## src/rtl/apb_reg_bank_pkg.sv

```systemverilog
// Shared types and register map constants for the APB register bank.
// No logic; no latency.
// No flow control of its own.
package apb_reg_bank_pkg;

    typedef enum logic {
        IDLE   = 1'b0,
        ACCESS = 1'b1
    } state_t;

    localparam int unsigned IDX_STATUS     = 0;
    localparam int unsigned IDX_INT_STATUS = 1;
    localparam int unsigned IDX_INT_ENABLE = 2;

    // STATUS layout: constant-one marker, live irq, register count.
    localparam int unsigned STATUS_ONE_BIT   = 0;
    localparam int unsigned STATUS_IRQ_BIT   = 1;
    localparam int unsigned STATUS_NREGS_LSB = 8;
    localparam int unsigned STATUS_NREGS_W   = 8;

endpackage

```

## src/rtl/apb_reg_bank_decode.sv

```systemverilog
// Address decode for the register bank: index, hit and error classification.
// Purely combinational, zero latency.
// No flow control; evaluated on the latched transfer attributes.
module apb_reg_bank_decode #(
    parameter int unsigned ADDR_WIDTH = 8,
    parameter int unsigned NUM_REGS   = 8
) (
    input  logic [ADDR_WIDTH-1:0] addr,
    input  logic                  write,
    input  logic                  priv,
    output logic [ADDR_WIDTH-3:0] idx,
    output logic                  hit,
    output logic                  err
);
    import apb_reg_bank_pkg::*;

    logic misaligned;
    logic out_of_range;
    logic ro_write;
    logic priv_fault;

    always_comb begin
        idx          = addr[ADDR_WIDTH-1:2];
        misaligned   = (addr[1:0] != 2'b00);
        out_of_range = (32'(idx) >= NUM_REGS);
        ro_write     = write && (32'(idx) == IDX_STATUS);
        // Unprivileged masters may still clear interrupts, nothing else.
        priv_fault   = write && !priv && (32'(idx) != IDX_INT_STATUS);
        err          = misaligned || out_of_range || ro_write || priv_fault;
        hit          = !err;
    end

endmodule

```

## src/rtl/apb_reg_bank.sv

```systemverilog
// APB4 register bank with W1C interrupt status and level irq; APB_REG_PPROT_EN adds pprot checking.
// Latency: 2 + WAIT_STATES cycles from setup; irq lags status/enable by one cycle.
// Backpressure: pready held low for WAIT_STATES access cycles; psel drop in ACCESS aborts without write.
module apb_reg_bank #(
    parameter int unsigned ADDR_WIDTH  = 8,
    parameter int unsigned DATA_WIDTH  = 32,
    parameter int unsigned NUM_REGS    = 8,
    parameter int unsigned WAIT_STATES = 0
) (
    input  logic                    clk,
    input  logic                    rst_n,
    input  logic [ADDR_WIDTH-1:0]   paddr,
    input  logic                    psel,
    input  logic                    penable,
    input  logic                    pwrite,
    input  logic [DATA_WIDTH-1:0]   pwdata,
    input  logic [DATA_WIDTH/8-1:0] pstrb,
    output logic [DATA_WIDTH-1:0]   prdata,
    output logic                    pready,
    output logic                    pslverr,
    input  logic [DATA_WIDTH-1:0]   hw_event,
    output logic                    irq
`ifdef APB_REG_PPROT_EN
    ,
    input  logic [2:0]              pprot
`endif
);
    import apb_reg_bank_pkg::*;

    localparam int unsigned IW = ADDR_WIDTH - 2;
    localparam int unsigned NB = DATA_WIDTH / 8;

    state_t                  state;
    logic [3:0]              wait_cnt;
    logic [ADDR_WIDTH-1:0]   addr_q;
    logic                    write_q;
    logic                    priv_q;
    logic [DATA_WIDTH-1:0]   wdata_q;
    logic [NB-1:0]           strb_q;

    logic [IW-1:0]           idx;
    logic                    hit;
    logic                    err;
    logic                    priv_in;
    logic                    done;
    logic                    commit;

    logic [DATA_WIDTH-1:0]   int_status;
    logic [DATA_WIDTH-1:0]   int_enable;
    logic [DATA_WIDTH-1:0]   gp_regs [NUM_REGS];
    logic [DATA_WIDTH-1:0]   wmask;
    logic [DATA_WIDTH-1:0]   w1c_mask;
    logic [DATA_WIDTH-1:0]   status_val;
    logic [DATA_WIDTH-1:0]   rdata;

`ifdef APB_REG_PPROT_EN
    logic unused_pprot;
    assign priv_in      = pprot[0];
    assign unused_pprot = ^pprot[2:1];
`else
    assign priv_in = 1'b1;
`endif

    apb_reg_bank_decode #(
        .ADDR_WIDTH (ADDR_WIDTH),
        .NUM_REGS   (NUM_REGS)
    ) u_decode (
        .addr  (addr_q),
        .write (write_q),
        .priv  (priv_q),
        .idx   (idx),
        .hit   (hit),
        .err   (err)
    );

    // Completion also requires the master to still be in the access phase,
    // so an aborted transfer never raises pready.
    assign done    = (state == ACCESS) && (wait_cnt == 4'd0) && psel && penable;
    assign commit  = done && write_q && hit;
    assign pready  = done;
    assign pslverr = done && err;
    assign prdata  = (done && !write_q && hit) ? rdata : '0;

    always_ff @(posedge clk or negedge rst_n) begin
        if (!rst_n) begin
            state    <= IDLE;
            wait_cnt <= 4'd0;
            addr_q   <= '0;
            write_q  <= 1'b0;
            priv_q   <= 1'b0;
            wdata_q  <= '0;
            strb_q   <= '0;
        end else begin
            case (state)
                IDLE: begin
                    if (psel && !penable) begin
                        state    <= ACCESS;
                        wait_cnt <= 4'(WAIT_STATES);
                        addr_q   <= paddr;
                        write_q  <= pwrite;
                        priv_q   <= priv_in;
                        wdata_q  <= pwdata;
                        strb_q   <= pstrb;
                    end
                end
                ACCESS: begin
                    if (!psel) begin
                        state <= IDLE;
                    end else if (penable) begin
                        if (wait_cnt != 4'd0) begin
                            wait_cnt <= wait_cnt - 4'd1;
                        end else begin
                            state <= IDLE;
                        end
                    end
                end
                default: state <= IDLE;
            endcase
        end
    end

    always_comb begin
        wmask = '0;
        for (int unsigned k = 0; k < NB; k++) begin
            wmask[k*8 +: 8] = {8{strb_q[k]}};
        end
        w1c_mask = '0;
        if (commit && (32'(idx) == IDX_INT_STATUS)) begin
            w1c_mask = wdata_q & wmask;
        end
    end

    always_comb begin
        status_val                                      = '0;
        status_val[STATUS_ONE_BIT]                      = 1'b1;
        status_val[STATUS_IRQ_BIT]                      = irq;
        status_val[STATUS_NREGS_LSB +: STATUS_NREGS_W]  = 8'(NUM_REGS);

        rdata = '0;
        if (32'(idx) == IDX_STATUS) begin
            rdata = status_val;
        end else if (32'(idx) == IDX_INT_STATUS) begin
            rdata = int_status;
        end else if (32'(idx) == IDX_INT_ENABLE) begin
            rdata = int_enable;
        end else begin
            for (int unsigned i = 3; i < NUM_REGS; i++) begin
                if (32'(idx) == i) begin
                    rdata = gp_regs[i];
                end
            end
        end
    end

    always_ff @(posedge clk or negedge rst_n) begin
        if (!rst_n) begin
            int_status <= '0;
            int_enable <= '0;
            irq        <= 1'b0;
            for (int unsigned i = 0; i < NUM_REGS; i++) begin
                gp_regs[i] <= '0;
            end
        end else begin
            irq <= |(int_status & int_enable);
            // hw_event is OR'd in after the clear so a same-cycle set survives.
            int_status <= (int_status & ~w1c_mask) | hw_event;
            if (commit && (32'(idx) == IDX_INT_ENABLE)) begin
                int_enable <= (int_enable & ~wmask) | (wdata_q & wmask);
            end
            for (int unsigned i = 3; i < NUM_REGS; i++) begin
                if (commit && (32'(idx) == i)) begin
                    gp_regs[i] <= (gp_regs[i] & ~wmask) | (wdata_q & wmask);
                end
            end
        end
    end

endmodule
```

## config.mk

```make
export PLATFORM = ihp-sg13g2
export DESIGN_NAME = apb_reg_bank
export DESIGN_NICKNAME = d
export VERILOG_FILES = /design/src/rtl/apb_reg_bank_pkg.sv /design/src/rtl/apb_reg_bank_decode.sv /design/src/rtl/apb_reg_bank.sv
export SDC_FILE = /design/constraint.sdc
export NUM_CORES = 1
export LEC_CHECK = 0
export BUFFER_PORTS_ARGS = -buffer_cell sg13g2_buf_4
export CAP_MARGIN = 25
export CORE_AREA = 18 18 249 252
export DETAILED_ROUTE_END_ITERATION = 6
export DIE_AREA = 0 0 267 270
export PLACE_DENSITY_LB_ADDON = 0.2
export SYNTH_ARGS = -nofsm -noshare
export SYNTH_HDL_FRONTEND = slang
export SYNTH_HIERARCHICAL = 1
export SYNTH_SLANG_ARGS = --single-unit
export TNS_END_PERCENT = 50
```

## constraint.sdc

```tcl
create_clock -name clk -period 1.8 [get_ports clk]
set_input_delay 0.09 -clock clk [delete_from_list [all_inputs] [get_ports clk]]
set_output_delay 0.09 -clock clk [all_outputs]
set_load 0.005 [all_outputs]
```

## ihp-sg13g2_excerpts/config.mk

```make
# From ihp-sg13g2/config.mk (excerpt)
# The design's config.mk overrides what is set with ?=.
export DONT_USE_CELLS += \
sg13g2_lgcp_1 \
sg13g2_sighold \
sg13g2_slgcp_1 \
sg13g2_dfrbp_2
export CORE_MARGIN ?= 17.5
export PLACE_DENSITY ?= 0.65
export MIN_ROUTING_LAYER    ?= Metal2
export MAX_ROUTING_LAYER    ?= Metal5
```

## ihp-sg13g2_excerpts/tech.lef

```lef
# From ihp-sg13g2/lef/sg13g2_tech.lef (excerpt)
LAYER Metal1
  TYPE ROUTING ;
  DIRECTION HORIZONTAL ;
  PITCH 0.42 ;
  WIDTH 0.16 ;
END Metal1
LAYER Metal2
  TYPE ROUTING ;
  DIRECTION VERTICAL ;
  PITCH 0.48 ;
  WIDTH 0.20 ;
END Metal2
LAYER Metal3
  TYPE ROUTING ;
  DIRECTION HORIZONTAL ;
  PITCH 0.42 ;
  WIDTH 0.20 ;
END Metal3
LAYER Metal4
  TYPE ROUTING ;
  DIRECTION VERTICAL ;
  PITCH 0.48 ;
  WIDTH 0.20 ;
END Metal4
LAYER Metal5
  TYPE ROUTING ;
  DIRECTION HORIZONTAL ;
  PITCH 0.42 ;
  WIDTH 0.20 ;
END Metal5
# From ihp-sg13g2/lef/sg13g2_stdcell.lef (excerpt)
SITE CoreSite
  CLASS CORE ;
  SIZE 0.48 BY 3.78 ;
END CoreSite
```

## ihp-sg13g2_excerpts/setRC.tcl

```tcl
# From ihp-sg13g2/setRC.tcl (excerpt)
# Resistance in kohm and capacitance in pF, per um of wire. Final timing uses extracted values instead.
set_layer_rc -layer Metal2 -resistance 2.53519E-03 -capacitance 1.69121E-04
set_layer_rc -layer Metal3 -resistance 1.54329E-03 -capacitance 1.82832E-04
set_layer_rc -layer Metal4 -resistance 6.31424E-04 -capacitance 1.66454E-04
set_layer_rc -layer Metal5 -resistance 6.84051E-04 -capacitance 8.57431E-05
set_wire_rc -signal -resistance 2.07259E-03 -capacitance 1.73072E-04
set_wire_rc -clock -resistance 2.48603E-03 -capacitance 1.44812E-04
```

## ihp-sg13g2_excerpts/cells.lib

```liberty
/* An excerpt, not the whole library; the values are those that the flow read. It holds, for a
   selection of cell families, the type with the most total area after synthesis of the first run.
   It also covers part of the worst setup path after synthesis of the first run. Some of that path's
   arcs have their delay table, with only the index points near the path's slews and loads. Where
   several tables fit an arc's edges, the slowest sets its delay; tables that set no delay on this
   path are left out. Other cells, attributes and tables are omitted. */
/* ihp-sg13g2/lib/sg13g2_stdcell_typ_1p20V_25C.lib */
library (sg13g2_stdcell_typ_1p20V_25C) {
  delay_model : table_lookup;
  capacitive_load_unit (1,pf);
  leakage_power_unit : "1pW";
  time_unit : "1ns";
  voltage_unit : "1V";
  nom_temperature : 25;
  nom_voltage : 1.2;
  operating_conditions (sg13g2_stdcell_typ_1p20V_25C) {
    process : 1;
    temperature : 25;
    voltage : 1.2;
  }
  lu_table_template (TIMING_DELAY_7x7ds1) {
    variable_1 : input_net_transition;
    variable_2 : total_output_net_capacitance;
  }
  cell (sg13g2_a22oi_1) {
    area : 10.8486;
    cell_leakage_power : 138.865;
    pin (Y) {
      direction : "output";
      function : "!((A1*A2)+(B1*B2))";
    }
    pin (A1) {
      direction : "input";
      capacitance : 0.00310361;
      rise_capacitance : 0.00308057;
      fall_capacitance : 0.00312665;
    }
    pin (A2) {
      direction : "input";
      capacitance : 0.00309569;
      rise_capacitance : 0.00314706;
      fall_capacitance : 0.00304433;
    }
    pin (B1) {
      direction : "input";
      capacitance : 0.00303787;
      rise_capacitance : 0.00317505;
      fall_capacitance : 0.0029007;
    }
    pin (B2) {
      direction : "input";
      capacitance : 0.00301539;
      rise_capacitance : 0.00307879;
      fall_capacitance : 0.002952;
    }
  }
  cell (sg13g2_and2_1) {
    area : 9.072;
    pin (X) {
      direction : "output";
      function : "(A*B)";
      timing () {
        related_pin : "B";
        timing_sense : positive_unate;
        timing_type : combinational;
        cell_rise (TIMING_DELAY_7x7ds1) {
          index_1 ("0.0186, 0.0966, 0.174");
          index_2 ("0.001, 0.0234");
          values ( \
            "0.0708644, 0.139707", \
            "0.101782, 0.171414", \
            "0.12286, 0.19369" \
          );
        }
      }
    }
    pin (A) {
      direction : "input";
      capacitance : 0.00254256;
      rise_capacitance : 0.00254437;
      fall_capacitance : 0.00254074;
    }
    pin (B) {
      direction : "input";
      capacitance : 0.00253612;
      rise_capacitance : 0.0025895;
      fall_capacitance : 0.00248274;
    }
  }
  cell (sg13g2_buf_8) {
    area : 23.5872;
    pin (X) {
      direction : "output";
      function : "A";
      timing () {
        related_pin : "A";
        timing_sense : positive_unate;
        timing_type : combinational;
        cell_rise (TIMING_DELAY_7x7ds1) {
          index_1 ("0.3294, 0.6408, 1.263");
          index_2 ("0.001, 0.1872");
          values ( \
            "0.153844, 0.234287", \
            "0.202884, 0.292883", \
            "0.269509, 0.377137" \
          );
        }
      }
    }
    pin (A) {
      direction : "input";
      capacitance : 0.00856578;
      rise_capacitance : 0.00870885;
      fall_capacitance : 0.00842272;
    }
  }
  cell (sg13g2_dfrbpq_1) {
    area : 48.9888;
    cell_leakage_power : 510.516;
    pin (Q) {
      direction : "output";
      function : "IQ";
      timing () {
        related_pin : "CLK";
        timing_sense : non_unate;
        timing_type : rising_edge;
        cell_fall (TIMING_DELAY_7x7ds1) {
          index_1 ("0.0186, 0.0966");
          index_2 ("0.001, 0.0234");
          values ( \
            "0.154285, 0.209118", \
            "0.191894, 0.246853" \
          );
        }
      }
    }
    pin (CLK) {
      direction : "input";
      capacitance : 0.00276968;
      rise_capacitance : 0.00296935;
      fall_capacitance : 0.00253673;
    }
    pin (D) {
      direction : "input";
      capacitance : 0.00141962;
      rise_capacitance : 0.00140953;
      fall_capacitance : 0.00142972;
    }
    pin (RESET_B) {
      direction : "input";
      capacitance : 0.00508666;
      rise_capacitance : 0.00509659;
      fall_capacitance : 0.00507838;
    }
    ff (IQ,IQN) {
      clear : "RESET_B'";
      clocked_on : "CLK";
      next_state : "D";
    }
  }
  cell (sg13g2_mux2_1) {
    area : 18.144;
    cell_leakage_power : 246.339;
    pin (X) {
      direction : "output";
      function : "(!S*A0)+(S*A1)";
      timing () {
        related_pin : "S";
        timing_sense : negative_unate;
        timing_type : combinational;
        when : "(A0 * !A1)";
        cell_rise (TIMING_DELAY_7x7ds1) {
          index_1 ("0.0186, 0.0966");
          index_2 ("0.001, 0.0234");
          values ( \
            "0.115562, 0.184804", \
            "0.148863, 0.218209" \
          );
        }
      }
    }
    pin (A0) {
      direction : "input";
      capacitance : 0.00278055;
      rise_capacitance : 0.00282301;
      fall_capacitance : 0.00273808;
    }
    pin (A1) {
      direction : "input";
      capacitance : 0.00288461;
      rise_capacitance : 0.0029269;
      fall_capacitance : 0.00284232;
    }
    pin (S) {
      direction : "input";
      capacitance : 0.00505031;
      rise_capacitance : 0.00509659;
      fall_capacitance : 0.00500403;
    }
  }
  cell (sg13g2_nand3_1) {
    area : 9.072;
    pin (Y) {
      direction : "output";
      function : "!(A*B*C)";
      timing () {
        related_pin : "B";
        timing_sense : negative_unate;
        timing_type : combinational;
        cell_fall (TIMING_DELAY_7x7ds1) {
          index_1 ("0.0186, 0.0966, 0.174");
          index_2 ("0.001, 0.0234");
          values ( \
            "0.0533148, 0.188643", \
            "0.0793009, 0.223065", \
            "0.0964369, 0.254611" \
          );
        }
      }
    }
    pin (A) {
      direction : "input";
      capacitance : 0.00287977;
      rise_capacitance : 0.00291574;
      fall_capacitance : 0.0028438;
    }
    pin (B) {
      direction : "input";
      capacitance : 0.00300949;
      rise_capacitance : 0.00311491;
      fall_capacitance : 0.00290407;
    }
    pin (C) {
      direction : "input";
      capacitance : 0.00297917;
      rise_capacitance : 0.00310025;
      fall_capacitance : 0.00285809;
    }
  }
  cell (sg13g2_nor2b_2) {
    area : 12.7008;
    pin (Y) {
      direction : "output";
      function : "!(A+!B_N)";
      timing () {
        related_pin : "B_N";
        timing_sense : positive_unate;
        timing_type : combinational;
        cell_rise (TIMING_DELAY_7x7ds1) {
          index_1 ("0.0186, 0.0966");
          index_2 ("0.001, 0.0468, 0.078");
          values ( \
            "0.0785573, 0.213982, 0.30378", \
            "0.116584, 0.252127, 0.34221" \
          );
        }
      }
    }
    pin (A) {
      direction : "input";
      capacitance : 0.00567165;
      rise_capacitance : 0.00582798;
      fall_capacitance : 0.00551533;
    }
    pin (B_N) {
      direction : "input";
      capacitance : 0.00268047;
      rise_capacitance : 0.00272502;
      fall_capacitance : 0.00263592;
    }
  }
}
```

### Word-level counts from Yosys, hierarchy flattened

Cells that the tools add are included.

* divide/modulo/power cells: 0
* $mul: 0
* add/subtract/negate cells: 1
* eq/ne operators: 12
* bitwise logic cells: 19
* shift operators: 0
* reductions and logical operators: 33
* order comparisons: 1
* multiplexer cells: 20

Operators by type and width (count)
* $mux 32: 10
* $and 32x32->32: 9
* $or 32x32->32: 7
* $not 32->32: 2
* $reduce_or 32->1: 1
* $eq 6x3->1 const B: 4
* $logic_and 1x1->1: 19
* $mux 4: 4
* $eq 6x2->1 const B: 2
* $pmux 4 s2: 1
* $eq 6x1->1 const B: 1
* $ge 6x4->1 const B: 1
* $logic_not 6->1: 1
* $ne 2x2->1 const B: 3
* $ne 6x1->1 const B: 1
* $logic_not 1->1: 4
* $logic_not 4->1: 1
* $mux 1: 4
* $reduce_and 4->1: 1
* $reduce_bool 4->1: 1
* $sub 4x1->4 const B: 1
* $logic_or 1x1->1: 3
* $ne 2x1->1 const B: 1
* $pmux 1 s2: 1
* other kinds (3): 3

* bits in read-only memories: 0
* output and inout bits: 35
* RAM bits: 0
* logic and storage cells: 101
* bits in latches: 0
* register bits after elaboration: 276
* memories: 0
* input port bits: 81

### Depth between registers and ports, before layout

Gate-level depths: netlist of the first run.

* word-level depth: 11
* mapped depth: 9
* mapped depth without buffers: 7

### By module

The synthesis of the first run kept the hierarchy.

Modules (own cells, without submodules)
* apb_reg_bank: times used 1, cells an instance 1011, area an instance 23584.8 um^2
* apb_reg_bank_decode: times used 1, cells an instance 14, area an instance 137.9 um^2

### Worst setup path before layout of the first run

OpenSTA, ideal clock, no wires.

* path type: register to register
* from: reg addr_q[6]
* to: reg int_enable[22]
* cell stages (with the launch flop): 10
* path slack: 0.308 ns
* arrival time: 1.374 ns
* required time: 1.682 ns
* cells stage by stage: dfrbpq_1 > nor4_2 > nor2b_2 > and2_1 > inv_1 > nor4_2 > buf_8 > nand3_1 > buf_4 > mux2_1

* cells in the longest elaborated chain, start to end: 7
* elaborated cells on any way between the ends: 12
* classes of those cells: order compare (1); eq/ne (2); reduce/logical (9)

Ends and longest elaborated chain
* from (decl): line apb_reg_bank.sv:35 `logic [ADDR_WIDTH-1:0] addr_q;`
* from (signal assigned): line apb_reg_bank.sv:99 `addr_q <= paddr;`
* $ge 6x4->1 or $logic_not 6->1 (tied branches): line apb_reg_bank_decode.sv:25, apb_reg_bank_decode.sv:26
* $logic_or 1x1->1 or $logic_and 1x1->1 (tied branches): line apb_reg_bank_decode.sv:29, apb_reg_bank_decode.sv:26
* $logic_or 1x1->1: line apb_reg_bank_decode.sv:29 `err = misaligned || out_of_range || ro_write || priv_fault;`
* $logic_or 1x1->1 (*): line apb_reg_bank_decode.sv:29
* $logic_not 1->1 (*): line apb_reg_bank_decode.sv:30 `hit = !err;`
* net hit: line apb_reg_bank.sv:42 `logic hit;`
* $logic_and 1x1->1 (*): line apb_reg_bank.sv:79 `assign commit = done && write_q && hit;`
* $logic_and 1x1->1 (*): line apb_reg_bank.sv:167 `if (commit && (32'(idx) == IDX_INT_ENABLE)) begin`
* to (signal assigned): line apb_reg_bank.sv:168 `int_enable <= (int_enable & ~wmask) | (wdata_q & wmask);`
* to (decl): line apb_reg_bank.sv:49 `logic [DATA_WIDTH-1:0] int_enable;`

The timed path passes the listed nets; every way through them passes the cells marked *.
A chain may end at the register's enable or synchronous reset.

### Final worst setup path of the first run

* from: reg addr_q[6]
* to: out prdata[15]

* cells in the longest elaborated chain, start to end: 10
* elaborated cells on any way between the ends: 26
* classes of those cells: order compare (1); eq/ne (8); mux (9); reduce/logical (8)

Ends and longest elaborated chain
* $eq 6x2->1: line apb_reg_bank.sv:148 `if (32'(idx) == i) begin`
* $mux 32 (5 in a row): line apb_reg_bank.sv:148
* $mux 32: line apb_reg_bank.sv:144 `end else if (32'(idx) == IDX_INT_ENABLE) begin`
* $mux 32: line apb_reg_bank.sv:142 `end else if (32'(idx) == IDX_INT_STATUS) begin`
* $mux 32: line apb_reg_bank.sv:140 `if (32'(idx) == IDX_STATUS) begin`
* $mux 32 (*): line apb_reg_bank.sv:82 `assign prdata = (done && !write_q && hit) ? rdata : '0;`
* to (decl): line apb_reg_bank.sv:18 `output logic [DATA_WIDTH-1:0] prdata,`

Every way passes the cells marked *; elsewhere a longest branch is shown, timed or not.

### The excerpt's cells in the synthesized netlist of the first run

Instances and area
* dfrbpq_1: count 276, area of all instances 13520.9 um^2
* mux2_1: count 311, area of all instances 5642.8 um^2
* a22oi_1: count 64, area of all instances 694.3 um^2
* nand3_1: count 23, area of all instances 208.7 um^2
* buf_8: count 6, area of all instances 141.5 um^2
* and2_1: count 6, area of all instances 54.4 um^2
* nor2b_2: count 1, area of all instances 12.7 um^2
* other types (23): count 338, area of all instances 3447.4 um^2
* total: count 1025, area of all instances 23722.7 um^2

### Cell delays on the worst setup path before layout of the first run

OpenSTA, ideal clock, no wires.

* path type: register to register
* clock arrival at the launching flip-flop: 0.0000 ns

Arcs
* dfrbpq_1: arc CLK -> Q, edges rise -> fall, input transition 0.0000 ns, fanout 3, load 0.0108 pF, arc delay 0.1693 ns, arrival at the output 0.1693 ns
* nor4_2: arc A -> Y, edges fall -> rise, input transition 0.0426 ns, fanout 1, load 0.0027 pF, arc delay 0.1294 ns, arrival at the output 0.2987 ns
* nor2b_2: arc B_N -> Y, edges rise -> rise, input transition 0.0878 ns, fanout 2, load 0.0057 pF, arc delay 0.1262 ns, arrival at the output 0.4248 ns
* and2_1: arc B -> X, edges rise -> rise, input transition 0.0444 ns, fanout 2, load 0.0055 pF, arc delay 0.0949 ns, arrival at the output 0.5197 ns
* inv_1: arc A -> Y, edges rise -> fall, input transition 0.0367 ns, fanout 2, load 0.0089 pF, arc delay 0.0450 ns, arrival at the output 0.5647 ns
* nor4_2: arc A -> Y, edges fall -> rise, input transition 0.0365 ns, fanout 7, load 0.0330 pF, arc delay 0.3092 ns, arrival at the output 0.8738 ns
* buf_8: arc A -> X, edges rise -> rise, input transition 0.3325 ns, fanout 10, load 0.0479 pF, arc delay 0.1746 ns, arrival at the output 1.0485 ns
* nand3_1: arc B -> Y, edges rise -> fall, input transition 0.0500 ns, fanout 1, load 0.0036 pF, arc delay 0.0795 ns, arrival at the output 1.1280 ns
* buf_4: arc A -> X, edges fall -> fall, input transition 0.0755 ns, fanout 8, load 0.0400 pF, arc delay 0.1171 ns, arrival at the output 1.2451 ns
* mux2_1: arc S -> X, edges fall -> rise, input transition 0.0462 ns, fanout 1, load 0.0014 pF, arc delay 0.1286 ns, arrival at the output 1.3737 ns

* arrival time: 1.3737 ns
* required time: 1.6820 ns
* path slack: 0.3083 ns

==> out/results.txt, run 1 <==
Each instance of the synthesized netlist takes up on average 23.1 µm². The tools report the wire length after detailed routing as 54100 µm. Across the routed clock network, the largest skew measured is 0.00861 ns. The number of nets in the final layout is 1424, and the total number of clock tree sinks is 276. Of the total synthesized cell area, the portion taken by XOR and XNOR cells is 0%. The worst hold path terminates at wait_cnt[0]. The worst-margin pin slew works out to 0.310 ns. STA classifies the critical path startpoint as a flip-flop.

Setup repair after global routing could not meet its margin everywhere. Clock-pin slew was measured on the worst setup and hold paths at 0.03 ns. The worst hold path begins at penable. After synthesis the cells add up to 0.0237 mm².

The number of hold violations in the final report is 0, and the total die area is 0.0721 mm². The share of the synthesized area in compound gates (AO/OA/AOI/OAI) is 7.10%. Across every metal layer, demand over resource in global routing totals 9.70%.

The library cell used most frequently in the layout, excluding fill and tap cells, is mux2_1. Post-synthesis cell count: 1025. In the post-synthesis netlist, the biggest area contributors are dfrbpq_1, mux2_1, a22oi_1, buf_1, nand4_1.

The run gives 61 as the cell row count. The number of global-route vias before repair was 10100; the total power per unit cell area was 517 mW/mm². The number of antenna cells inserted is 0, and the number of nets in the synthesized netlist is 1106.

Setup violations remaining at the end of the flow were counted as 0. For the initial detailed-routing violation count, the log shows 506. For this design the static power due to leakage is 1720 nW. The average wire per cell in the routed design was 40.1 µm; the register area share after synthesis was 57.0%. The class of the tightest hold or removal check was primary input to flip-flop.

For flop-to-flop paths, the worst setup slack is 0.11 ns. The tool flagged a number of max-cap violations equal to 0. The biggest area contributor in the post-synthesis netlist is dfrbpq_1. The filler cells instantiated in the layout total 2661. Once detail routing completed, the nets flagged for antenna violations numbered 0. The tools report the root buffer cell as buf_8.

The pre-antenna-repair detailed-routing pass consisted of 5 iterations. Summing all placed instances gives a cell area of 0.0256 mm². In this run the critical register-to-register path is launched from addr_q[7]. The delay contributed by the slowest stage of the critical path was 0.18 ns; the synthesis-stage register bit count was 276. The tapcell count came out at 0.

The mux share of post-synthesis cell area is 24.3%. In this run the critical register-to-register path is captured at gp_regs[100]. Entering global routing, the biggest net connects 9 pins.

Of all nets on the critical path, the largest fanout is 5. The vertical die dimension is 270 µm, and the remaining routing DRC violations is 0. TritonCTS built the clock tree.

The initial antenna violation count was 0. The tools report the count of cell types in the netlist as 30. The later pin in the worst-skew pair is clocked with a latency of 0.31 ns. The critical-path cell with the highest stage delay was dfrbpq_1.

After global routing the overflow that remains totals 0. For the max-fanout violation count, the log shows 0. After legalization and detailed placement, the total HPWL measured 40300 µm. The completed layout was analyzed and its total power is 15.4 mW. Leaving out fill and tap cells, the most frequent cells in the layout are mux2_1, dfrbpq_1, buf_4, buf_1, dlygate4sd3_1. During synthesis, Yosys emitted a total of 4 warnings. After routing the design area is 0.0297 mm². Using the TritonRoute via totals, the vias-per-cell ratio works out to 6.94. Static timing analysis puts the maximum clock frequency at 0.582 GHz.

The logs give 3 for the depth of the CTS H-tree and 7.13 mV for the maximum ir drop on the vdd rail. In the finished design, the share of the clock period the worst path needs comes to 95.4%. The chip width came out at 267 µm. The max-slew violation count is 0, and the data arrival at the endpoint of the critical path is 1.63 ns. After synthesis, the largest family of logic cells by area is multiplexers. Registers take 0.0135 mm². The flow ran to the end, and the final reports show no timing, DRC or antenna violations. For the wire length of the first global-routing pass, the log shows 79800 µm. The CTS buffer count was 44. The critical path capture point type was a primary output.

For the final RePlAce weighted congestion, the log shows 0.506. The tools report the required time at the endpoint of the critical path as 1.71 ns. For the worst flop-to-flop path, the logic depth is 10. Among the stages of the critical path, the cell type that occurs most often is buf_2. The critical path goes through buf_2, or2_2, buf_8, nor4_2, buf_8, buf_2, buf_2, a22oi_1, a21oi_2, buf_4. The multi-input gate area in the final layout was 0.00920 mm². The maximum clock path buffer count is 3. The share of Yosys cell area claimed by the top area cell type is 57.0%, and the floorplan core area is 0.0531 mm². The detailed router placed 9353 vias in this run. The area growth from synthesis to layout was 25.2%; the number of primary I/O pins was 116. Cells with a size suffix above 1 make up 21.1% of the layout. The instance count along the most critical hold path came out at 5. The tightest slew margin relative to the limit was 87.7%; the total of buffers placed on input and output ports was 115. By startpoint and endpoint, the worst setup path is classified as flip-flop to primary output. The synthesized netlist devotes 6.62% of its cell area to simple gates.

The worst path needs 1.72 ns of the cycle, external delays included. Effective utilization at floorplan: 44.7%.
==> state kept, by name, summed over array words and instances (netlist names) <==
signal,count
addr_q,8
gp_regs,160
int_enable,32
int_status,32
irq,1
priv_q,1
state,1
strb_q,4
wait_cnt,4
wdata_q,32
write_q,1
==> synth_stat cells, drive strengths merged <==
| library cell | instances |
|---|---|
| mux4 | 3 |
| a21o | 32 |
| nor3 | 11 |
| inv | 9 |
| nand2 | 9 |
| or2 | 2 |
| nand3b | 1 |
| and3 | 8 |
| nor4 | 10 |
| and4 | 5 |
| or4 | 3 |
| nor2b | 12 |
| a22oi | 64 |
| o21ai | 5 |
| a21oi | 37 |
| dfrbpq | 276 |
| buf | 123 |
| nor2 | 9 |
| a221oi | 14 |
| and2 | 6 |
| nand4 | 40 |
| nand2b | 12 |
| mux2 | 311 |
| nand3 | 23 |
==> per-stage QoR <==
step                cells  hold WS (ns)  worst slack [ns]  utilization (%)  TNS, ns
global placement     1191         0.251             0.124             48.3        0
CTS                  1338        0.0793           -0.0297             55.2  -0.0432
floorplan            1025         0.186             0.308                -        0
global route         1347        0.0984           -0.0551             55.9   -0.517
detailed placement   1191         0.253             0.112             48.3        0
finish               1347         0.120            0.0827             55.9        0
==> layer usage <==
layer   global-route usage [%]  wire length [µm]  up-vias
Metal2                    22.5             26500     4482
Metal5                       0                 0        -
Metal4                   0.546              2060        0
Metal3                    16.4             25500      239
Metal1                       -                 -     4632
==> final cells by class <==
| cell class | instances | area share (%) |
|---|---|---|
| multi-input cells | 617 | 31.0 |
| repair buffers | 395 | 16.5 |
| clock buffers | 49 | 6.83 |
| inverters | 9 | 0.165 |
| flip-flops and latches | 276 | 45.5 |
| clock inverters | 1 | 0.0367 |
==> how the worst max path moves through the flow <==
stage,start,to,slack [ns],cells after the start
after global placement,addr_q[6],int_enable[18],0.12,10
after detailed placement,addr_q[6],int_status[28],0.11,10
final,addr_q[6],prdata[15],0.08,10
after CTS,addr_q[4],prdata[4],-0.03,8
after floorplan,addr_q[6],int_enable[22],0.31,9
after global routing,addr_q[7],prdata[23],-0.06,10
==> cell families after synthesis <==
family                 Yosys count
multiplexers                   314
AO/OA/AOI/OAI                  152
flip-flops                     276
AND/OR/NAND/NOR                151
buffers and inverters          132
==> power by group <==
| group | total, mW | internal (mW) | switching [mW] |
|---|---|---|---|
| logic | 1.21 | 0.662 | 0.553 |
| clock network | 5.43 | 3.59 | 1.84 |
| registers | 8.71 | 8.43 | 0.278 |
| total | 15.4 | 12.7 | 2.67 |
==> critical path, delay by kind of cell, from the launching register on <==
kind,cells,cell delay (ns)
buffers and inverters,6,0.62
and+or+nand+nor,2,0.35
AOI/OAI and AO/OA,2,0.19
DFF,1,0.18
==> what timing repair did <==
item | CTS | global route
resized for setup | 47 | 51
setup buffers | 18 | 10
setup endpoints to repair | 31 | 56
endpoints found under the hold margin | 78 | 0
hold buffers | 79 | 0
pin swaps | 7 | 14
(Power assumes the default switching activity.)
==> run 2, diff against run 1 <==
--- a/config.mk
+++ b/config.mk
@@ -5,11 +5,12 @@
 export SDC_FILE = /design/constraint.sdc
 export NUM_CORES = 1
 export LEC_CHECK = 0
+export ABC_AREA = 1
 export BUFFER_PORTS_ARGS = -buffer_cell sg13g2_buf_4
 export CAP_MARGIN = 25
-export CORE_AREA = 18 18 249 252
+export CORE_AREA = 18 18 265 268
 export DETAILED_ROUTE_END_ITERATION = 6
-export DIE_AREA = 0 0 267 270
+export DIE_AREA = 0 0 283 286
 export PLACE_DENSITY_LB_ADDON = 0.2
 export SYNTH_ARGS = -nofsm -noshare
 export SYNTH_HDL_FRONTEND = slang
==> out/results.txt, run 2 <==
The run finished with clean final reports. For this floorplan the total number of well-tap instances is 0. The maximum fanout encountered on the critical timing path was 7; the register area share after synthesis was 50.0%. Synthesis produced 1844 cells. The initial utilization of the core area, before any placement, comes to 44.6%. The main flop type after synthesis is dfrbpq_1. Summing internal, switching and leakage power gives 16.3 mW. The synthesized design spends more area on one cell type than any other, namely dfrbpq_1. Launch instance of the worst register-to-register path: addr_q[3]. Across all register-to-register paths, the minimum setup slack is 0.04 ns. The highest achievable clock rate was 0.568 GHz; the worst-margin pin slew was 0.288 ns.

The maximum clock path buffer count is 3. The all-layer global routing usage was 10.7%. The root buffer cell chosen for the clock tree is buf_8. The delay contributed by the slowest stage of the critical path is 0.22 ns.

Family with the most delay on the worst path: simple AND/OR/NAND/NOR gates. The depth of the most critical reg-to-reg path was 14; the combined buffer and inverter count along the critical path was 5. The time the worst path needs with I/O delays and setup works out to 1.76 ns. Setup violations remaining at the end of the flow were counted as 0. The critical path goes through nor2_2, nand2_2, nand2_1, nor2_1, nor2b_2, inv_1, nor3_2, buf_8, buf_2, buf_1, nand4_1, buf_1, nand2_1, nand2_1.

Sorting the synthesized cells by area gives the leading types as dfrbpq_1, nand2_1, nand4_1, mux2_1, buf_1. Across the VDD grid, the largest voltage drop is 31.8 mV. The mean instance size in the synthesized netlist was 14.7 µm². The run gives 1920 nW as the cell leakage power. The number of antenna diodes in the final layout is 0. The summed instance area of the synthesized netlist was 0.0270 mm². The remaining antenna violation count is 0, and the cell row count is 65. After routing, the total negative slack on setup checks comes to 0 ns. Pin placement for this block handled 116 I/O pins. The proportion of layout cells with a drive suffix above 1 came out at 14.4%. Counting every sink on the clock net gives 276. Clock-pin slew was measured on the worst setup and hold paths at 0.03 ns. The most numerous cell type found on the critical path is nand2_1.

The logs give 0 for the number of maximum-capacitance constraint violations and 0.31 ns for the clock latency reported for the late side of the worst-skew pair. Cells fill 55.2% of the core in the end. The CTS buffer count was 44. The die is 286 µm tall. The floorplan step defined a core boundary enclosing 0.0606 mm². The worst register-to-register path ends at gp_regs[113]. Data arrives at the worst endpoint at 1.95 ns. The run gives 0.0809 mm² as the total die area.

The first TritonRoute pass finished after 5 iterations. Measured against its own limit, the worst slew margin works out to 88.5%. The floorplan step set the die width to 283 µm.

After detailed routing, the total wire length is 67300 µm. The tools report the area of all placed cells without fillers as 0.0335 mm². For this run the aggregate overflow at the end of global routing stands at 0. The number of nets in the final layout came out at 2306. The tools report the source of the worst hold timing path as psel. The detailed router placed 14000 vias in this run. The first global-routing pass estimated 102000 µm of wire. The initial antenna violation count came out at 0. For hold timing, the worst endpoint is state. The count of cell types in the netlist was 28; the share of Yosys cell area claimed by the top area cell type was 50.0%.

The flip-flop count of the largest register after layout came out at 160. The average wire per cell in the routed design was 30.2 µm. Number of global-route vias before repair: 14300.

Ranked by instance count, the synthesized netlist is headed by nand2_1, dfrbpq_1, nand4_1, inv_1, buf_1. The portion of the clock cycle consumed by the worst path in the final layout was 97.9%. The tools report the required time at the endpoint of the critical path as 1.99 ns. Power spread over the standard cell area amounts to 488 mW/mm².

The remaining routing DRC violations was 0; the area growth from synthesis to layout was 23.8%. More flip-flops sit in one register than any other, and that register is gp_regs. The worst setup path is captured at a flip-flop. The number of nets in the synthesized netlist is 1925.

After the first detailed-routing iteration, the DRC count stood at 842. Once placement finished, the instance area stood at 0.0293 mm². The max-slew violation count is 0, and the max-fanout violation count is 0. The depth of the CTS H-tree was 3. The library cells used most frequently in the layout, excluding fill and tap cells, are nand2_1, dfrbpq_1, nand4_1, buf_1, buf_4. The number of hold violations in the final report came out at 0.

For this run, the number of Yosys warnings is 4. In this run the worst hold path is classified as primary input to flip-flop. The most common cell in the synthesized netlist is nand2_1.

Along the worst hold path, the cell count comes to 3. After detailed routing, the number of vias per cell comes to 6.28. Clock skew on the completed layout was measured at 0.00864 ns. In this run the tool buffered the top-level ports with 115 buffer cells. The library cell used most frequently in the layout, excluding fill and tap cells, is nand2_1. TritonCTS built the clock tree.

At the end of routability-driven placement, the weighted congestion stood at 0.513. Among all stages on the critical path, the largest delay is contributed by dfrbpq_2. Kind of critical path: flip-flop to flip-flop.

The wire-length estimate of the detail-placed layout is 50000 µm. The worst setup path is launched from a flip-flop. After synthesis the netlist holds a flip-flop and latch count of 276. The run gives 9 as the maximum number of pins on one net before global-route repair.

Setup repair after global routing could not meet its margin everywhere.
==> run 2: kinds of logic after synthesis <==
| group | share of synthesized area [%] |
|---|---|
| xor+xnor | 0.0537 |
| buf+inv | 8.63 |
| mux | 2.95 |
| compound gates | 1.31 |
| flops | 50.0 |
| simple gates | 37.0 |
==> run 2: power breakdown <==
part	switching [mW]	internal [mW]	total, mW
clock	1.90	3.59	5.49
sequential	0.463	8.60	9.06
combinational	1.05	0.721	1.77
==> run 2: how the worst max path moves through the flow <==
stage,slack [ns],cells past startpoint,endpoint,from
final,0.04,14,gp_regs[113],addr_q[3]
after global routing,-0.07,12,prdata[31],addr_q[6]
after CTS,0.003,13,prdata[27],addr_q[3]
after detailed placement,0.14,10,prdata[28],addr_q[2]
after global placement,0.18,9,int_enable[28],wait_cnt[0]
after floorplan,0.59,10,gp_regs[11],addr_q[5]
==> run 2: timing repair <==
action,4_1_cts,5_1_grt
endpoints found under the setup margin,32,33
hold endpoints to repair,78,0
resized for setup,24,100
setup buffers,16,14
pin swaps,6,12
gates cloned,0,0
hold buffers,78,0
==> run 2: worst reg2reg max path, stage delays in order (launching register included) <==
cell and delay, ns:
dfrbpq_2 0.22, nor2_2 0.09, nand2_2 0.07, nand2_1 0.05, nor2_1 0.04, nor2b_2 0.05, inv_1 0.06, nor3_2 0.11
buf_8 0.10, buf_2 0.11, buf_1 0.20, nand4_1 0.18, buf_1 0.22, nand2_1 0.07, nand2_1 0.06
==> run 2: layout make-up <==
class | count | area (µm²)
clock buffers | 49 | 2030
repair buffers | 524 | 6010
inverters | 109 | 602
multi-input cells | 1270 | 11300
flip-flops and latches | 276 | 13500
fillers | 3356 | 27200
clock inverters | 1 | 10.9
==> run 2: through the flow <==
step / setup WS (ns) / std cells / hold WS [ns]
after floorplan: 0.589 / 1844 / 0.187
after global placement: 0.180 / 2072 / 0.250
after detailed placement: 0.144 / 2072 / 0.250
after CTS: 0.00318 / 2216 / 0.0200
after global routing: -0.0724 / 2229 / 0.0513
final: 0.0381 / 2229 / 0.0527
==> run 2: routing by layer <==
metal | GRT usage (%) | wire length [µm] | up-vias
Metal1 | - | - | 7033
Metal2 | 25.8 | 33100 | 6495
Metal3 | 17.9 | 31100 | 464
Metal5 | 0 | 87 | -
Metal4 | 0 | 3070 | 9
==> run 3, diff against run 2 <==
--- a/config.mk
+++ b/config.mk
@@ -7,11 +7,12 @@
 export LEC_CHECK = 0
 export ABC_AREA = 1
 export BUFFER_PORTS_ARGS = -buffer_cell sg13g2_buf_4
-export CAP_MARGIN = 25
+export CAP_MARGIN = 20
 export CORE_AREA = 18 18 265 268
 export DETAILED_ROUTE_END_ITERATION = 6
 export DIE_AREA = 0 0 283 286
 export PLACE_DENSITY_LB_ADDON = 0.2
+export REMOVE_ABC_BUFFERS = 1
 export SYNTH_ARGS = -nofsm -noshare
 export SYNTH_HDL_FRONTEND = slang
 export SYNTH_HIERARCHICAL = 1
==> out/results.txt, run 3 (same netlist as run 2, synthesis figures left out) <==
The run finished with clean final reports. The standard cell area after detailed placement was 0.0294 mm²; the total die area was 0.0809 mm². Summing all non-filler instances in the final layout gives an area of 0.0334 mm².

For this block, wires on Metal2 add up to 31700 µm. Detailed routing placed a total of 30000 µm of wire on Metal3. In this run the vertical extent of the chip is 286 µm. The count of final setup violators was 0. In this run the register-to-register setup slack is 0.14 ns.

After detailed routing, the average wire length per cell comes to 29.0 µm. Counting the fill cells in the layout gives 3346. The data arrival at the endpoint of the critical path came out at 1.62 ns. The number of maximum-capacitance constraint violations was 0; the pre-CTS setup slack was -0.0936 ns. The tightest slew margin relative to the limit came out at 87.1%. The final-layout setup total negative slack was 0 ns. Routability-driven placement finished with a final weighted congestion of 0.491.

Dividing the detail-routed via count by the number of cells gives 6.18. At the end of the flow the core is filled with cells to 55.1%. Summed over all nets, wire length on Metal4 after detailed routing comes to 2470 µm.

The global route total overflow is 0, and the worst-margin pin slew is 0.324 ns. On the final layout, the worst hold slack is 0.0375 ns. The max-slew violation count was 0. After detailed routing, no signal wire sits above Metal5. The CTS clock-pin slew for the worst setup and hold paths works out to 0.03 ns. The maximum ir drop on the vdd rail was 22.8 mV. After layout, the minimum clock period comes to 1.71 ns. The tools report the max-fanout violation count as 0. The initial detailed-routing violation count was 749. For the multi-input gate area in the final layout, the log shows 0.0113 mm².

TritonCTS built the clock tree. The tree built by TritonCTS fans out to 276 sinks. Leaving out fill and tap cells, the most frequent cells in the layout are nand2_1, dfrbpq_1, nand4_1, buf_1, buf_4. The total power per unit cell area works out to 487 mW/mm². STA classifies the critical path endpoint as a primary output. In this run the critical register-to-register path is captured at gp_regs[5]. The tools report the depth of the CTS H-tree as 3. The core region is 0.0606 mm². The area growth from synthesis to layout is 23.7%. Setup repair after global routing could not meet its margin everywhere. The routed design has 64300 µm of wire. The required time at the endpoint of the critical path is 1.71 ns, and the maximum fanout encountered on the critical timing path is 8.

Detailed placement ended at an HPWL of 47600 µm. Walking the worst path, the cells encountered are inv_2, nor2_2, nand2_2, nor2_2, buf_8, buf_4, nand2_1, nor2b_1, nand2_1, nor2_1, nor2_2, buf_4. The first-pass detailed-route iteration total is 4.

The run gives 0 as the number of hold violations in the final report. The kind of critical path is flip-flop to primary output. The register with the most flip-flops in the layout has 160 of them.

Leaving out fill and tap cells, the most frequent cell in the layout is nand2_1. The floorplan step set the die width to 283 µm. The depth of the most critical reg-to-reg path was 13. Among the stages of the critical path, the cell type that occurs most often is nor2_2. The flow inserted 0 tap cells. The effective utilization at floorplan is 44.6%, and the least setup slack across all paths after layout is 0.0902 ns.

Summing all flip-flop and latch instances after layout gives 0.0135 mm². For this run, design rule violations remaining after detail routing come to 0. The remaining antenna violation count came out at 0.

More flip-flops sit in one register than any other, and that register is gp_regs. The portion of the clock cycle consumed by the worst path in the final layout was 95.0%; the cell leakage power was 1930 nW. The delay contributed by the slowest stage of the critical path is 0.20 ns, and the number of antenna cells inserted is 0.

The path class of the tightest hold or removal check is primary input to async pin. The root buffer cell was buf_8. Buffers inserted during clock tree synthesis total 44.

Critical-path cell with the highest stage delay: dfrbpq_2. In this run the deepest clock path goes through 3 buffers. The launching element type of the critical path was a flip-flop.

The highest achievable clock rate is 0.585 GHz. After the last flow step, the layout net total stands at 2289. The startpoint identified for the worst register-to-register timing path is addr_q[6]. The logs give 0.00817 ns for the final clock skew and 13900 for the number of global-route vias before repair. The clock latency reported for the late side of the worst-skew pair is 0.31 ns.

The wire length of the first global-routing pass was 97300 µm; the via count was 13700. The maximum number of pins on one net before global-route repair is 9. The post-route netlist has 14.6% of its cells at a drive strength greater than 1.

Global routing used 10.3% of the available tracks. The total of buffers placed on input and output ports works out to 115. The number of primary I/O pins was 116. The initial antenna violation count is 0. Cell row count: 65.
==> run 3: through the flow <==
step,power (mW),instances
floorplan,9.67,1655
global placement,10.6,2060
detailed placement,10.6,2061
CTS,16.2,2199
global route,16.7,2212
finish,16.3,2212
==> run 3: metal layers <==
metal | track usage, % | up-vias
Metal5 | 0 | -
Metal4 | 0.242 | 2
Metal3 | 17.2 | 325
Metal2 | 24.4 | 6337
Metal1 | - | 7011
==> run 3: repair_timing <==
item / 4_1_cts / 5_1_grt
endpoints found under the setup margin: 48 / 183
hold buffers: 78 / 0
endpoints found under the hold margin: 78 / 0
gates cloned: 0 / 0
gates resized for setup: 19 / 104
pin swaps: 4 / 13
setup buffers: 10 / 14
==> run 3: report_power, final <==
| group | switching (mW) | internal [mW] | total [mW] |
|---|---|---|---|
| clock | 1.89 | 3.59 | 5.47 |
| combinational | 1.05 | 0.736 | 1.78 |
| sequential | 0.411 | 8.60 | 9.01 |
| total | 3.34 | 12.9 | 16.3 |
==> run 3: worst max-delay path by stage <==
stage | startpoint | end | cells after the start
2_1_floorplan | write_q | gp_regs[0] | 4
3_3_place_gp | addr_q[6] | prdata[31] | 10
3_5_place_dp | addr_q[6] | gp_regs[134] | 8
4_1_cts | addr_q[7] | prdata[19] | 14
5_1_grt | addr_q[6] | prdata[15] | 14
6_report | addr_q[4] | prdata[29] | 12
==> run 3: worst max-delay path, delay by kind of cell, from the launching register on <==
family                 cells  cell delay [ns]
flip-flops                 1             0.20
AND/OR/NAND/NOR            8             0.72
buffers and inverters      4             0.39
==> run 3: final cells by class <==
cell class	count	share of cell area, %
Timing Repair Buffer	507	17.9
Clock buffer	49	6.06
Sequential cell	276	40.5
Clock inverter	1	0.0326
Inverter	109	1.79
Multi-Input combinational cell	1270	33.7
